The PDK used here is IHP SG13G2 with a modified .lib file: the timing, capacitance and power values were changed, while the .lef, .gds and wire RC files are unchanged. All results below are for the modified .lib, and differ from what the original PDK gives.

## src/rtl/bit_deserializer.sv

```systemverilog
// Serial-to-parallel converter: collects WIDTH accepted bits into a word and
// hands it to the consumer through a single holding register with valid/ready.
module bit_deserializer #(
  parameter int WIDTH     = 8,
  parameter int MSB_FIRST = 1
) (
  input  logic                     clock,
  input  logic                     reset,
  input  logic                     io_in_valid,
  input  logic                     io_in_bit,
  output logic                     io_in_ready,
  input  logic                     io_flush,
  output logic                     io_out_valid,
  input  logic                     io_out_ready,
  output logic [WIDTH-1:0]         io_out_bits,
  output logic [$clog2(WIDTH)-1:0] io_count
);

  localparam int CW = $clog2(WIDTH);
  localparam logic [CW-1:0] LAST_CNT = CW'(WIDTH - 1);

  typedef enum logic {COLLECT, LAST} phase_e;

  logic [WIDTH-1:0] sr, sr_ins, hr;
  logic [CW-1:0]    cnt;
  logic             full;
  phase_e           phase;
  logic             acc, done;

  // Phase is a pure decode of the bit counter; FULL is tracked separately.
  always_comb begin
    phase = COLLECT;
    if (cnt == LAST_CNT) phase = LAST;
  end

  // The last slot may only be filled if the holding register is free or
  // is being drained on this same edge.
  assign io_in_ready = !io_flush && (phase != LAST || !full || io_out_ready);
  assign acc         = io_in_valid && io_in_ready;
  assign done        = acc && (phase == LAST);

  generate
    if (MSB_FIRST != 0) begin : g_msb
      assign sr_ins = {sr[WIDTH-2:0], io_in_bit};
    end else begin : g_lsb
      assign sr_ins = {io_in_bit, sr[WIDTH-1:1]};
    end
  endgenerate

  always_ff @(posedge clock or posedge reset) begin
    if (reset) begin
      sr   <= '0;
      cnt  <= '0;
      hr   <= '0;
      full <= 1'b0;
    end else begin
      if (io_flush) begin
        sr  <= '0;
        cnt <= '0;
      end else if (done) begin
        hr  <= sr_ins;
        sr  <= '0;
        cnt <= '0;
      end else if (acc) begin
        sr  <= sr_ins;
        cnt <= cnt + CW'(1);
      end
      // A completing word wins over the drain so back-to-back words have no bubble.
      if (done)
        full <= 1'b1;
      else if (full && io_out_ready)
        full <= 1'b0;
    end
  end

  assign io_out_bits  = hr;
  assign io_out_valid = full;
  assign io_count     = cnt;

endmodule

```

## config.mk

```make
export PLATFORM = ihp-sg13g2
export DESIGN_NAME = bit_deserializer
export DESIGN_NICKNAME = d
export VERILOG_FILES = /design/src/rtl/bit_deserializer.sv
export SDC_FILE = /design/constraint.sdc
export NUM_CORES = 1
export LEC_CHECK = 0
export BUFFER_PORTS_ARGS = -buffer_cell sg13g2_buf_4
export CAP_MARGIN = 0
export CORE_AREA = 18 18 81 84
export CTS_CLUSTER_SIZE = 7
export DETAILED_ROUTE_END_ITERATION = 12
export DIE_AREA = 0 0 99 102
export LIB_FILES = /design/modified/sg13g2_stdcell_typ_1p20V_25C.lib
export PLACE_DENSITY = 0.74
export SYNTH_ARGS = -nofsm -noshare
export SYNTH_HDL_FRONTEND = slang
export SYNTH_SLANG_ARGS = --single-unit
```

## constraint.sdc

```tcl
create_clock -name clock -period 1.9 [get_ports clock]
set_input_delay 0.38 -clock clock [delete_from_list [all_inputs] [get_ports clock]]
set_output_delay 0.38 -clock clock [all_outputs]
set_load 0.05 [all_outputs]
```

## ihp-sg13g2_excerpts/config.mk

```make
# From ihp-sg13g2/config.mk (excerpt)
# A value set with ?= is a default, which the design's own settings replace.
export DONT_USE_CELLS += \
sg13g2_lgcp_1 \
sg13g2_sighold \
sg13g2_slgcp_1 \
sg13g2_dfrbp_2
export MIN_ROUTING_LAYER    ?= Metal2
export MAX_ROUTING_LAYER    ?= Metal5
```

## ihp-sg13g2_excerpts/tech.lef

```lef
# From ihp-sg13g2/lef/sg13g2_tech.lef (excerpt)
LAYER Metal1
  TYPE ROUTING ;
  DIRECTION HORIZONTAL ;
  PITCH 0.42 ;
  WIDTH 0.16 ;
END Metal1
LAYER Metal2
  TYPE ROUTING ;
  DIRECTION VERTICAL ;
  PITCH 0.48 ;
  WIDTH 0.20 ;
END Metal2
LAYER Metal3
  TYPE ROUTING ;
  DIRECTION HORIZONTAL ;
  PITCH 0.42 ;
  WIDTH 0.20 ;
END Metal3
LAYER Metal4
  TYPE ROUTING ;
  DIRECTION VERTICAL ;
  PITCH 0.48 ;
  WIDTH 0.20 ;
END Metal4
LAYER Metal5
  TYPE ROUTING ;
  DIRECTION HORIZONTAL ;
  PITCH 0.42 ;
  WIDTH 0.20 ;
END Metal5
# From ihp-sg13g2/lef/sg13g2_stdcell.lef (excerpt)
SITE CoreSite
  CLASS CORE ;
  SIZE 0.48 BY 3.78 ;
END CoreSite
```

## ihp-sg13g2_excerpts/setRC.tcl

```tcl
# From ihp-sg13g2/setRC.tcl (excerpt)
# Resistance in kohm and capacitance in pF, per um of wire. Final timing uses extracted values instead.
set_layer_rc -layer Metal2 -resistance 2.53519E-03 -capacitance 1.69121E-04
set_layer_rc -layer Metal3 -resistance 1.54329E-03 -capacitance 1.82832E-04
set_layer_rc -layer Metal4 -resistance 6.31424E-04 -capacitance 1.66454E-04
set_layer_rc -layer Metal5 -resistance 6.84051E-04 -capacitance 8.57431E-05
set_wire_rc -signal -resistance 2.07259E-03 -capacitance 1.73072E-04
set_wire_rc -clock -resistance 2.48603E-03 -capacitance 1.44812E-04
```

## ihp-sg13g2_excerpts/modified/cells.lib

```liberty
/* Modified .lib (not the original IHP SG13G2 values) */
/* Excerpt of the modified library that the flow read. Cells: for some kinds of gate, the type with
   the most total area after synthesis (run 1). Some cells of the worst setup path after layout (run
   1) are included. Delay tables are given for some arcs of that path, cut to the rows and columns
   near its slews and loads. Of an arc's conditions, only those that set its delay on the path are
   kept. Further tables are examples, with their first few index points only. Everything else is
   left out. */
/* /design/modified/sg13g2_stdcell_typ_1p20V_25C.lib (modified) */
library (sg13g2_stdcell_typ_1p20V_25C) {
  delay_model : table_lookup;
  capacitive_load_unit (1,pf);
  leakage_power_unit : "1pW";
  time_unit : "1ns";
  voltage_unit : "1V";
  nom_voltage : 1.2;
  power_lut_template (POWER_7x7ds1) {
    variable_1 : input_transition_time;
    variable_2 : total_output_net_capacitance;
  }
  lu_table_template (TIMING_DELAY_7x7ds1) {
    variable_1 : input_net_transition;
    variable_2 : total_output_net_capacitance;
  }
  power_lut_template (passive_POWER_7x1ds1) {
    variable_1 : input_transition_time;
  }
  cell (sg13g2_a21oi_1) {
    area : 9.072;
    cell_leakage_power : 57.2385;
    pin (Y) {
      direction : "output";
      function : "!((A1*A2)+B1)";
      timing () {
        related_pin : "A1";
        timing_sense : negative_unate;
        timing_type : combinational;
        cell_rise (TIMING_DELAY_7x7ds1) {
          index_1 ("0.0186, 0.0966");
          index_2 ("0.001, 0.0234, 0.039");
          values ( \
            "0.0356518, 0.135814, 0.204239", \
            "0.0552123, 0.160483, 0.22923" \
          );
        }
      }
      internal_power () {
        related_pin : "B1";
        rise_power (POWER_7x7ds1) {
          index_1 ("0.0186, 0.0966, 0.174");
          index_2 ("0.001, 0.0234, 0.039");
          values ( \
            "0.00297645, 0.00357032, 0.00351554", \
            "0.00289756, 0.00324001, 0.00330376", \
            "0.00310195, 0.00313841, 0.00321739" \
          );
        }
      }
    }
    pin (A1) {
      direction : "input";
      capacitance : 0.00289336;
      rise_capacitance : 0.00286648;
      fall_capacitance : 0.00292024;
    }
    pin (A2) {
      direction : "input";
      capacitance : 0.00292751;
      rise_capacitance : 0.00297199;
      fall_capacitance : 0.00288303;
    }
    pin (B1) {
      direction : "input";
      capacitance : 0.00276316;
      rise_capacitance : 0.00283085;
      fall_capacitance : 0.00269548;
    }
  }
  cell (sg13g2_and3_1) {
    area : 12.7008;
    cell_leakage_power : 71.8644;
    pin (X) {
      direction : "output";
      function : "(A*B*C)";
      timing () {
        related_pin : "A";
        timing_sense : positive_unate;
        timing_type : combinational;
        cell_rise (TIMING_DELAY_7x7ds1) {
          index_1 ("0.0186, 0.0966, 0.174");
          index_2 ("0.001, 0.0234");
          values ( \
            "0.0899004, 0.165508", \
            "0.1217, 0.197818", \
            "0.144849, 0.222502" \
          );
        }
      }
    }
    pin (A) {
      direction : "input";
      capacitance : 0.00301751;
      rise_capacitance : 0.00300903;
      fall_capacitance : 0.00302597;
    }
    pin (B) {
      direction : "input";
      capacitance : 0.00299215;
      rise_capacitance : 0.00304227;
      fall_capacitance : 0.00294203;
    }
    pin (C) {
      direction : "input";
      capacitance : 0.00300175;
      rise_capacitance : 0.00306617;
      fall_capacitance : 0.00293734;
    }
  }
  cell (sg13g2_buf_1) {
    area : 7.2576;
    cell_leakage_power : 90.4599;
    pin (X) {
      direction : "output";
      function : "A";
      timing () {
        related_pin : "A";
        timing_sense : positive_unate;
        timing_type : combinational;
        cell_rise (TIMING_DELAY_7x7ds1) {
          index_1 ("0.174, 0.3294");
          index_2 ("0.0234, 0.039");
          values ( \
            "0.189565, 0.237921", \
            "0.225001, 0.273266" \
          );
        }
      }
    }
    pin (A) {
      direction : "input";
      capacitance : 0.00289714;
      rise_capacitance : 0.00293469;
      fall_capacitance : 0.00285958;
    }
  }
  cell (sg13g2_dfrbpq_1) {
    area : 48.9888;
    cell_leakage_power : 418.623;
    pin (Q) {
      direction : "output";
      function : "IQ";
      timing () {
        related_pin : "CLK";
        timing_sense : non_unate;
        timing_type : rising_edge;
        cell_rise (TIMING_DELAY_7x7ds1) {
          index_1 ("0.0186, 0.0966, 0.174");
          index_2 ("0.0234, 0.039");
          values ( \
            "0.201616, 0.241034", \
            "0.236329, 0.275852", \
            "0.259578, 0.299091" \
          );
        }
      }
    }
    pin (CLK) {
      direction : "input";
      capacitance : 0.00293586;
      rise_capacitance : 0.00314751;
      fall_capacitance : 0.00268893;
      internal_power () {
        rise_power (passive_POWER_7x1ds1) {
          index_1 ("0.0186, 0.0966, 0.174");
          values ( \
            "0.0113782, 0.0109803, 0.0110075" \
          );
        }
      }
    }
    pin (D) {
      direction : "input";
      capacitance : 0.0015048;
      rise_capacitance : 0.0014941;
      fall_capacitance : 0.0015155;
    }
    pin (RESET_B) {
      direction : "input";
      capacitance : 0.00539186;
      rise_capacitance : 0.00540239;
      fall_capacitance : 0.00538308;
    }
    ff (IQ,IQN) {
      clear : "RESET_B'";
      clocked_on : "CLK";
      next_state : "D";
    }
  }
  cell (sg13g2_inv_1) {
    area : 5.4432;
    cell_leakage_power : 32.7617;
    pin (Y) {
      direction : "output";
      function : "!(A)";
      timing () {
        related_pin : "A";
        timing_sense : negative_unate;
        timing_type : combinational;
        cell_rise (TIMING_DELAY_7x7ds1) {
          index_1 ("0.0186, 0.0966, 0.174");
          index_2 ("0.001, 0.0234, 0.039");
          values ( \
            "0.01748, 0.0721624, 0.108916", \
            "0.0338584, 0.108272, 0.146491", \
            "0.0420404, 0.136876, 0.179551" \
          );
        }
      }
    }
    pin (A) {
      direction : "input";
      capacitance : 0.00341227;
      rise_capacitance : 0.00347385;
      fall_capacitance : 0.00335069;
    }
  }
  cell (sg13g2_mux2_1) {
    area : 18.144;
    cell_leakage_power : 221.705;
    pin (X) {
      direction : "output";
      function : "(!S*A0)+(S*A1)";
      timing () {
        related_pin : "S";
        timing_sense : negative_unate;
        timing_type : combinational;
        when : "(A0 * !A1)";
        cell_fall (TIMING_DELAY_7x7ds1) {
          index_1 ("0.174, 0.3294, 0.6408");
          index_2 ("0.001, 0.0234");
          values ( \
            "0.253178, 0.33949", \
            "0.293154, 0.37959", \
            "0.351626, 0.438093" \
          );
        }
      }
      internal_power () {
        related_pin : "S";
        rise_power (POWER_7x7ds1) {
          index_1 ("0.0186, 0.0966");
          index_2 ("0.001, 0.0234");
          values ( \
            "0.00798756, 0.00832249", \
            "0.00790718, 0.00822512" \
          );
        }
      }
    }
    pin (A0) {
      direction : "input";
      capacitance : 0.00255811;
      rise_capacitance : 0.00259717;
      fall_capacitance : 0.00251903;
    }
    pin (A1) {
      direction : "input";
      capacitance : 0.00265384;
      rise_capacitance : 0.00269275;
      fall_capacitance : 0.00261493;
    }
    pin (S) {
      direction : "input";
      capacitance : 0.00464629;
      rise_capacitance : 0.00468886;
      fall_capacitance : 0.00460371;
    }
  }
  cell (sg13g2_nand2_1) {
    area : 7.2576;
    cell_leakage_power : 39.8103;
    pin (Y) {
      direction : "output";
      function : "!(A*B)";
    }
    pin (A) {
      direction : "input";
      capacitance : 0.00271277;
      rise_capacitance : 0.00275198;
      fall_capacitance : 0.00267357;
    }
    pin (B) {
      direction : "input";
      capacitance : 0.00279943;
      rise_capacitance : 0.00291027;
      fall_capacitance : 0.00268859;
    }
  }
  cell (sg13g2_nand3_1) {
    area : 9.072;
    pin (Y) {
      direction : "output";
      function : "!(A*B*C)";
      timing () {
        related_pin : "A";
        timing_sense : negative_unate;
        timing_type : combinational;
        cell_fall (TIMING_DELAY_7x7ds1) {
          index_1 ("0.0186, 0.0966, 0.174");
          index_2 ("0.001, 0.0234");
          values ( \
            "0.0347044, 0.142392", \
            "0.0548423, 0.171494", \
            "0.0676502, 0.19934" \
          );
        }
      }
    }
    pin (A) {
      direction : "input";
      capacitance : 0.00270698;
      rise_capacitance : 0.0027408;
      fall_capacitance : 0.00267317;
    }
    pin (B) {
      direction : "input";
      capacitance : 0.00282892;
      rise_capacitance : 0.00292802;
      fall_capacitance : 0.00272983;
    }
    pin (C) {
      direction : "input";
      capacitance : 0.00280042;
      rise_capacitance : 0.00291423;
      fall_capacitance : 0.0026866;
    }
  }
  cell (sg13g2_nor3_1) {
    area : 9.072;
    cell_leakage_power : 69.4114;
    pin (Y) {
      direction : "output";
      function : "!(A+B+C)";
    }
    pin (A) {
      direction : "input";
      capacitance : 0.00292065;
      rise_capacitance : 0.00288103;
      fall_capacitance : 0.00296027;
    }
    pin (B) {
      direction : "input";
      capacitance : 0.00293159;
      rise_capacitance : 0.00292227;
      fall_capacitance : 0.00294092;
    }
    pin (C) {
      direction : "input";
      capacitance : 0.0028118;
      rise_capacitance : 0.00288689;
      fall_capacitance : 0.0027367;
    }
  }
  cell (sg13g2_nor4_2) {
    area : 21.7728;
    pin (Y) {
      direction : "output";
      function : "!(A+B+C+D)";
      timing () {
        related_pin : "C";
        timing_sense : negative_unate;
        timing_type : combinational;
        cell_rise (TIMING_DELAY_7x7ds1) {
          index_1 ("0.0186, 0.0966");
          index_2 ("0.001, 0.0468");
          values ( \
            "0.115277, 0.461798", \
            "0.145108, 0.494713" \
          );
        }
      }
    }
    pin (A) {
      direction : "input";
      capacitance : 0.00558611;
      rise_capacitance : 0.00552158;
      fall_capacitance : 0.00565064;
    }
    pin (B) {
      direction : "input";
      capacitance : 0.00554565;
      rise_capacitance : 0.00552882;
      fall_capacitance : 0.00556246;
    }
    pin (C) {
      direction : "input";
      capacitance : 0.0055019;
      rise_capacitance : 0.00552915;
      fall_capacitance : 0.00547465;
    }
    pin (D) {
      direction : "input";
      capacitance : 0.00536795;
      rise_capacitance : 0.00554712;
      fall_capacitance : 0.00518878;
    }
  }
  cell (sg13g2_o21ai_1) {
    area : 9.072;
    cell_leakage_power : 67.1192;
    pin (Y) {
      direction : "output";
      function : "!((A1+A2)*B1)";
      timing () {
        related_pin : "A1";
        timing_sense : negative_unate;
        timing_type : combinational;
        cell_rise (TIMING_DELAY_7x7ds1) {
          index_1 ("0.0186, 0.0966, 0.174");
          index_2 ("0.001, 0.0234, 0.039");
          values ( \
            "0.0802098, 0.268352, 0.397181", \
            "0.114418, 0.307238, 0.436406", \
            "0.136661, 0.340518, 0.470159" \
          );
        }
      }
    }
    pin (A1) {
      direction : "input";
      capacitance : 0.00475389;
      rise_capacitance : 0.00488449;
      fall_capacitance : 0.00462328;
    }
    pin (A2) {
      direction : "input";
      capacitance : 0.00471025;
      rise_capacitance : 0.00497383;
      fall_capacitance : 0.00444666;
    }
    pin (B1) {
      direction : "input";
      capacitance : 0.00452558;
      rise_capacitance : 0.00465246;
      fall_capacitance : 0.00439869;
    }
  }
  cell (sg13g2_or2_2) {
    area : 10.8864;
    cell_leakage_power : 99.1902;
    pin (X) {
      direction : "output";
      function : "(A+B)";
      timing () {
        related_pin : "A";
        timing_sense : positive_unate;
        timing_type : combinational;
        cell_rise (TIMING_DELAY_7x7ds1) {
          index_1 ("0.0186, 0.0966, 0.174");
          index_2 ("0.001, 0.0468");
          values ( \
            "0.0872164, 0.181025", \
            "0.14164, 0.236455", \
            "0.178818, 0.27644" \
          );
        }
      }
    }
    pin (A) {
      direction : "input";
      capacitance : 0.00250521;
      rise_capacitance : 0.00249326;
      fall_capacitance : 0.00251718;
    }
    pin (B) {
      direction : "input";
      capacitance : 0.0023293;
      rise_capacitance : 0.00238275;
      fall_capacitance : 0.00227584;
    }
  }
}
```

# results with the modified .lib
**Use of the excerpt's cells after synthesis (run 1)**

Cells by type:

| library cell | count | area of all instances (sq um) |
|---|---|---|
| dfrbpq_1 | 19 | 930.8 |
| mux2_1 | 15 | 272.2 |
| a21oi_1 | 12 | 108.9 |
| nand2_1 | 14 | 101.6 |
| nor3_1 | 3 | 27.2 |
| buf_1 | 3 | 21.8 |
| inv_1 | 4 | 21.8 |
| nor4_2 | 1 | 21.8 |
| nand3_1 | 2 | 18.1 |
| and3_1 | 1 | 12.7 |
| or2_2 | 1 | 10.9 |
| o21ai_1 | 1 | 9.1 |
| other types (3) | 9 | 110.7 |
| all cells | 85 | 1667.4 |

**Worst setup path after layout (run 1), arc by arc**

Extracted parasitics: loads include the wires, and delays are computed at the effective capacitance, not at the whole load.

- Path kind: register -> register
- Clock arrival at the launching flip-flop: 0.2334 ns

Arcs:

| library cell | pins | edge in and out | wire delay to the input (ns) | slew at the input (ns) | fanout | load (pF) | arc delay (ns) |
|---|---|---|---|---|---|---|---|
| dfrbpq_1 | CLK -> Q | rise -> rise | 0.0000 | 0.0730 | 7 | 0.0297 | 0.2415 |
| nand3_1 | A -> Y | rise -> fall | 0.0003 | 0.1146 | 1 | 0.0074 | 0.0919 |
| nor4_2 | C -> Y | fall -> rise | 0.0001 | 0.0748 | 4 | 0.0216 | 0.2933 |
| buf_1 | A -> X | rise -> rise | 0.0003 | 0.2940 | 6 | 0.0385 | 0.2632 |
| mux2_1 | S -> X | rise -> fall | 0.0006 | 0.1808 | 1 | 0.0046 | 0.2687 |

- Arrival: 1.3933 ns
- Data required time: 2.0196 ns
- Slack: 0.6263 ns

# results with the modified .lib
==> results of run 1 <==
[worst max-delay path: cells and delay by family, from the launching register on]
family	cells	cell delay, ns
buffers and inverters	1	0.26
DFF	1	0.24
muxes	1	0.27
and+or+nand+nor	2	0.38
[cells in the final DEF (no fill, tap or decap), drive strengths merged]
| cell | instances |
|---|---|
| nand3b | 7 |
| inv | 4 |
| nor4 | 1 |
| nand2 | 14 |
| or2 | 1 |
| buf | 33 |
| and3 | 1 |
| nand3 | 2 |
| and2 | 1 |
| dfrbpq | 19 |
| mux2 | 15 |
| o21ai | 1 |
| a21oi | 12 |
| nor2b | 1 |
| nor3 | 3 |
[through the flow]
step	power, mW	setup slack (ns)	cells	utilization
after floorplan	0.5983	0.5699	85	-
after detailed placement	0.6234	0.4398	109	0.4919
after global routing	0.8065	0.5281	115	0.5050
after CTS	0.7896	0.6170	115	0.5050
after global placement	0.6227	0.5061	109	0.4919
final	0.7838	0.6263	115	0.5050
[synth_stat cells]
master / instances / area, um2
nor2b_2: 1 / 12.70
inv_1: 4 / 21.77
nand3_1: 2 / 18.14
nand3b_1: 7 / 88.91
nor3_1: 3 / 27.22
nor4_2: 1 / 21.77
buf_1: 3 / 21.77
or2_2: 1 / 10.89
dfrbpq_1: 19 / 930.8
mux2_1: 15 / 272.2
and2_1: 1 / 9.072
nand2_1: 14 / 101.6
o21ai_1: 1 / 9.072
a21oi_1: 12 / 108.9
and3_1: 1 / 12.70
[power groups by stage]
stage               registers, mW  clock network (mW)  logic, mW
detailed placement          0.575                   0     0.0484
global placement            0.575                   0     0.0479
floorplan                   0.580                   0     0.0180
global route                0.563               0.191     0.0520
finish                      0.564               0.172     0.0482
CTS                         0.564               0.177     0.0487
[layer usage]
layer / vias up / share of wire / track usage
Metal5: - / 0 / 0
Metal1: 373 / - / -
Metal3: 12 / 0.46 / 0.07135
Metal4: 0 / 0.022 / 0
Metal2: 312 / 0.52 / 0.1114
[sequential cells by signal (all words and copies together), names as in the netlist]
signal and count:
io_out_valid 1, io_out_bits 8, sr 7, io_count 3
[cell families after synthesis]
group | count (synthesis) | synth area share
simple gates | 31 | 0.1817
mux | 15 | 0.1632
compound gates | 13 | 0.07073
flops | 19 | 0.5582
buf+inv | 7 | 0.02612
[area by class of cell]
cell class              instances  area [um2]  area share
clock buffers                   6       52.62     0.02599
inverters                       4       21.77     0.01075
repair buffers                 27       326.6      0.1613
multi-input cells              59       693.1      0.3423
flip-flops and latches         19       930.8      0.4597
[path summary, 6_finish.rpt]
| kind | to | slack (ns) | cells past startpoint |
|---|---|---|---|
| max | io_out_bits[3] | 0.63 | 4 |
| max reg2reg | io_out_bits[3] | 0.63 | 4 |
| min reg2reg | sr[6] | 0.28 | 2 |
| min in group asynchronous | sr[2] | 0.48 | 2 |
| max in group asynchronous | io_out_bits[1] | 1.15 | 3 |
| min | sr[6] | 0.28 | 2 |
==> metrics.cfg, run 1 <==
[status]
status=completed

[clock_network]
cts_resized=0
cts_max_level=2
ctsHoldBuffers=0
insertion_delay_ns=0.23
clock_path_buffers=2
postCtsSetupBuffers=0
cts_tree=done
numCtsBuffers=5
cts.reportedPaths.clkPinSlew_ns=0.07
clock-sinks=19
clock-root-buffer=buf_2

[power]
netSwitchingPower_mw=0.1230
p_leak_nw=77.14
p_clk_frac=0.219
peakVddDrop_v=0.003578
p_int_mw=0.6608
power_density_mw_per_mm2=387.1
swShare=0.1569
pwr-share-seq=0.719
combPwrFrac=0.062

[global_routing]
grt_pass1_wl_um=4629
grt-ovfl-total=0
grt_util_all_layers=0.04474
antenna_found_initial=0
grt_pass1_vias=725
grt_max_degree=9

[die]
dieArea_mm2=0.01010
io_pins=19
rows=17
initial_utilization=0.4158
core_mm2=0.004010
tap_cells=0
die_w_um=99
die_h_um=102

[setup_path]
cp_cell_sequence=nand3_1, nor4_2, buf_1, mux2_1
worst-setup-path-type=reg -> reg
end_kind=register
arrival_ns=1.39
crit_required_ns=2.02
crit-reg2reg-launch=io_count[0]
path_max_fanout=7
slowest_stage=nor4_2
startpoint=io_count[0]
slowest_delay_ns=0.29
startpoint_type=register

[synth]
synthCells=85
synth.avg_cell_area_um2=19.62
synth_area_mm2=0.001667
synth_seq_cells=19
synth_nets=91
yosys_warnings=1
ys_types=15
ys_seq_area_frac=0.5582

[timing]
period_minus_slack_ns=1.274
setup_viol=0
finClkSkew_ns=0.01185
drv_fanout=0
min_period_over_period=0.6704
max_freq_ghz=0.7851
slew_viol_final=0
rsz0062_at_grt=no
finalSetupTns_ns=0
worst_slew_pin_slew_ns=0.2940
finalHoldViolCount=0
maxSlewHeadroom=0.8827
hold_ws_ns=0.2796

[routing]
wl_um=2808
vias_per_cell=6.061
drtIter0Drc=66
wl_metal4_um=62
drc=0
drt-metal2-wl_um=1465
via_count=697
wl_metal3_um=1281
routedWlPerCell_um=24.42
drtAntennaViolNets=0
dr.pass1.iters=4

[place]
gp_congestion=0.4624
dpl_cell_area_mm2=0.001972
place_hpwl_um=2124
port_buffers=18

[final_layout]
diodes=0
fin_area_mm2=0.002025
fillCellCount=216
final_nets=122
drive_gt1_frac=0.2261
syn2layout_area_growth_pct=21.44

[worst_hold_path]
min-delay-path-class=reg -> reg
hold_start=sr[6]

[job]
max_cap_violations=0

Power figures use the tool's default switching activity.
==> inputs of run 2 (changes only) <==
- clock period: 1.9 -> 1.3 ns (I/O delays scaled with it)
# results with the modified .lib
==> metrics.cfg, run 2 (same netlist as run 1, synthesis figures left out) <==
[power]
peakVddDrop_v=0.003462  ; -3.2%
p_leak_nw=73.73  ; -4.4%
power_density_mw_per_mm2=561.5  ; +45%
p_total_mw=1.168  ; +49%

[timing]
min_period_over_period=0.9327
period_minus_slack_ns=1.213
drv_fanout=0  ; unchanged
finalHoldViolCount=0  ; unchanged
worst_slew_pin_slew_ns=0.2479  ; -0.04614 ns
maxSlewHeadroom=0.9011  ; +0.01840
finClkSkew_ns=0.01323  ; +0.001383 ns
slew_viol_final=0  ; unchanged
setup_ws_ns=0.08743  ; -0.5388 ns
finalSetupTns_ns=0  ; unchanged
max_freq_ghz=0.8247
setup_viol=0  ; unchanged
rsz0062_at_grt=no

[final_layout]
mostFrequentLayoutCells=buf_4 (18), buf_1 (17), dfrbpq_1 (17)
postLayoutCoreUtil=0.5186  ; +0.01358
drive_gt1_frac=0.2377  ; +0.01162
final_common_cell=buf_4
fin_area_mm2=0.002079  ; +2.7%
largest_reg_flops=8  ; unchanged
final_nets=127  ; +4.1%
syn2layout_area_growth_pct=24.70
diodes=0  ; unchanged

[die]
io_pins=19  ; unchanged
tap_cells=0  ; unchanged
rows=17  ; unchanged
die_w_um=99  ; unchanged
core_mm2=0.004010  ; unchanged
initial_utilization=0.4158  ; unchanged
dieArea_mm2=0.01010  ; unchanged
die_h_um=102  ; unchanged

[clock_network]
numCtsBuffers=5  ; unchanged
cts_max_level=2  ; unchanged
clock_path_buffers=2  ; unchanged
insertion_delay_ns=0.23  ; about the same
ctsHoldBuffers=0  ; unchanged
clock-root-buffer=buf_2
cts.reportedPaths.clkPinSlew_ns=0.07  ; about the same
cts_tree=done
clock-sinks=19  ; unchanged

[routing]
wl_metal3_um=1136  ; -11%
vias_per_cell=5.918  ; -2.4%
via_count=722  ; +3.6%
drtAntennaViolNets=0  ; unchanged
routedWlPerCell_um=23.80  ; -2.5%
drt-metal2-wl_um=1667  ; +14%
wl_metal4_um=99  ; +60%
wl_um=2903  ; +3.4%
dr.pass1.iters=4  ; unchanged
drc=0  ; unchanged
drtIter0Drc=98  ; +48%

[setup_path]
startpoint_type=register
crit_required_ns=1.04  ; -0.98 ns
slowest_stage=dfrbpq_1
end_kind=output pin
worst-setup-path-type=reg -> out
path_max_fanout=7  ; unchanged
arrival_ns=0.95  ; -0.44 ns
cp_cell_sequence=and3_2, buf_1, a21oi_1, buf_4
slowest_delay_ns=0.22  ; -0.07 ns

[place]
place_hpwl_um=2173  ; +2.3%
dpl_cell_area_mm2=0.001974  ; about the same
gp_congestion=0.4547  ; -1.7%
post-place-ws_ns=0.05176  ; -0.3881 ns
port_buffers=18  ; unchanged

[worst_hold_path]
min-delay-path-class=in -> reg

[status]
status=completed

[global_routing]
grt_util_all_layers=0.04433  ; -0.0004172
grt_pass1_vias=717  ; -1.1%
grt_max_degree=9  ; unchanged
grt_pass1_wl_um=4622  ; -0.15%
antenna_found_initial=0  ; unchanged
grt-ovfl-total=0  ; unchanged

[job]
max_cap_violations=0  ; unchanged

run 2: changes by cell type in the layout (fill, tap and decap cells not counted), sizes merged:
| cell | before | now |
|---|---|---|
| buf | 33 | 40 |
run 2: worst paths after layout:
kind | slack [ns] | depth (start not counted) | startpoint | to
setup / recovery | 0.09 | 4 | io_count[1] | io_in_ready
hold / removal | 0.18 | 2 | io_flush | sr[1]
setup reg to reg | 0.20 | 4 | io_out_valid | io_out_bits[3]
hold reg to reg | 0.28 | 2 | sr[6] | sr[6]
max in group asynchronous | 0.67 | 3 | reset | sr[6]
min in group asynchronous | 0.30 | 2 | reset | io_count[0]
run 2: cell type report:
cell class	instances	area [um2]
clock buffers	8	67.13
fillers	230	1931
inverters	4	21.77
multi-input cells	59	693.1
flip-flops and latches	19	934.4
repair buffers	32	362.9
run 2: layer usage:
metal	track usage	share of wire	up-vias
Metal5	0	0	-
Metal3	0.06057	0.39	19
Metal1	-	-	386
Metal2	0.1232	0.57	317
Metal4	0	0.034	0
run 2: worst max-delay path: cells and delay by family, from the launching register on:
family                 cells  cell delay, ns
AOI/OAI and AO/OA          1            0.06
buffers and inverters      2            0.24
and+or+nand+nor            1            0.21
DFF                        1            0.22
run 2: stage by stage:
step	cells	hold WS, ns
finish	122	0.1753
global route	122	0.1512
CTS	117	0.1652
detailed placement	109	0.2645
global placement	109	0.2580
floorplan	85	0.2408
run 2: repair_timing:
| item | 4_1_cts | 5_1_grt |
|---|---|---|
| pin swaps | 0 | 1 |
| endpoints found under the setup margin | 1 | 1 |
| resized for setup | 1 | 1 |
| setup buffers | 0 | 5 |
run 2: power breakdown:
part	switching (mW)	internal [mW]
Combinational	0.0384	0.0315
Sequential	0.00677	0.818
Clock	0.133	0.140
Total	0.178	0.989
==> inputs of run 3 (changes only) <==
- CORE_AREA: 18 18 81 84 -> unset
- CORE_ASPECT_RATIO: unset -> 1.2
- CORE_UTILIZATION: unset -> 30
- DIE_AREA: 0 0 99 102 -> unset
- PLACE_DENSITY: 0.74 -> 0.58
# results with the modified .lib
==> metrics.cfg, run 3 (same netlist as run 1, synthesis figures left out) <==
[routing]
vias_per_cell=5.778  ; -2.4%
dr.pass1.iters=4  ; unchanged
wl_um=2916  ; +0.45%
routedWlPerCell_um=24.92  ; +4.7%
drtIter0Drc=34  ; -65%
via_count=676  ; -6.4%
drc=0  ; unchanged
drtAntennaViolNets=0  ; unchanged

[timing]
drv_fanout=0  ; unchanged
setup_viol=0  ; unchanged
finalSetupTns_ns=0  ; unchanged
period_minus_slack_ns=1.133  ; -0.07955 ns
finalHoldViolCount=0  ; unchanged
hold_ws_ns=0.1912  ; +0.01588 ns
maxSlewHeadroom=0.9196  ; +0.01845
finClkSkew_ns=0.01098  ; -0.002250 ns
max_freq_ghz=0.8826  ; +7.0%
setup_ws_ns=0.1670  ; +0.07955 ns
rsz0062_at_grt=no
slew_viol_final=0  ; unchanged
min_period_over_period=0.8716  ; -0.06119
worst_slew_pin_slew_ns=0.2016  ; -0.04626 ns

[clock_network]
cts.reportedPaths.clkPinSlew_ns=0.05  ; -0.02 ns
cts_max_level=2  ; unchanged
cts_resized=0  ; -1
ctsHoldBuffers=0  ; unchanged
clock-root-buffer=buf_4
clock_path_buffers=2  ; unchanged
postCtsSetupBuffers=0  ; unchanged
numCtsBuffers=5  ; unchanged
insertion_delay_ns=0.22  ; about the same
cts_tree=done
clock-sinks=19  ; unchanged

[place]
dp_cells=109  ; unchanged
post-place-ws_ns=0.09821  ; +0.04645 ns
place_hpwl_um=2238  ; +3.0%
gp_congestion=0.5279  ; +16%
port_buffers=18  ; unchanged

[setup_path]
startpoint_type=register
path_max_fanout=5  ; -2
worst-setup-path-type=reg -> out
end_kind=output pin
arrival_ns=0.87  ; -0.08 ns
crit_required_ns=1.04  ; about the same

[die]
rows=21  ; +4
die_w_um=103.1  ; +4.1%
die_h_um=116.7  ; +14%
tap_cells=0  ; unchanged
io_pins=19  ; unchanged
dieArea_mm2=0.01202  ; +19%
core_mm2=0.005372  ; +34%
initial_utilization=0.3104  ; -0.1055

[global_routing]
grt_pass1_wl_um=4795  ; +3.7%
grt_pass1_vias=732  ; +2.1%
antenna_found_initial=0  ; unchanged
grt_util_all_layers=0.03764  ; -0.006688
grt-ovfl-total=0  ; unchanged
grt_max_degree=9  ; unchanged

[final_layout]
diodes=0  ; unchanged
mostFrequentLayoutCells=buf_4 (23), dfrbpq_1 (18), mux2_1 (15)
final_nets=122  ; -3.9%
syn2layout_area_growth_pct=24.37
final_common_cell=buf_4
final_cells=117  ; -4.1%
drive_gt1_frac=0.2564  ; +0.01871
largest_reg_flops=8  ; unchanged

[job]
max_cap_violations=0  ; unchanged

[power]
power_density_mw_per_mm2=614.2  ; +9.4%
p_leak_nw=116.8  ; +58%
peakVddDrop_v=0.002721  ; -21%
p_total_mw=1.274  ; +9.1%

[status]
status=completed

[worst_hold_path]
min-delay-path-class=in -> reg

-- run 3: layout make-up --
| type | count | area, um2 |
|---|---|---|
| Sequential cell | 19 | 932.6 |
| Fill cell | 345 | 3299 |
| Timing Repair Buffer | 27 | 332.0 |
| Multi-Input combinational cell | 59 | 693.1 |
| Inverter | 4 | 21.77 |
| Clock buffer | 8 | 94.35 |
-- run 3: critical path: stages, from the launching register on --
cell and delay (ns):
dfrbpq_2 0.17, nor2b_2 0.14, buf_1 0.15, a21oi_1 0.07
buf_4 0.12
-- run 3: power by group --
part | total, mW | switching (mW) | internal, mW
logic | 0.0705 | 0.0387 | 0.0318
clock network | 0.374 | 0.145 | 0.229
registers | 0.829 | 0.00716 | 0.822
-- run 3: metrics by stage --
step                        util  instance area [um2]
after floorplan                -                 1669
after global placement    0.3685                 1980
after detailed placement  0.3685                 1980
after CTS                 0.3860                 2074
after global routing      0.3860                 2074
final                     0.3860                 2074
-- run 3: final timing paths --
check	from	endpoint	cells past startpoint	slack, ns
max	io_out_valid	io_in_ready	4	0.17
min	io_flush	sr[2]	2	0.19
max reg2reg	io_count[0]	io_out_bits[3]	4	0.21
min reg2reg	sr[6]	sr[6]	2	0.27
max in group asynchronous	reset	sr[6]	3	0.67
min in group asynchronous	reset	io_out_valid	2	0.38
-- run 3: routing by layer --
| layer | wire length (um) | share of wire | GRT usage | up-vias |
|---|---|---|---|---|
| Metal5 | 0 | 0 | 0 | - |
| Metal4 | 6 | 0.0021 | 0 | 0 |
| Metal3 | 1278 | 0.44 | 0.05932 | 4 |
| Metal2 | 1631 | 0.56 | 0.09585 | 296 |
| Metal1 | - | - | - | 376 |
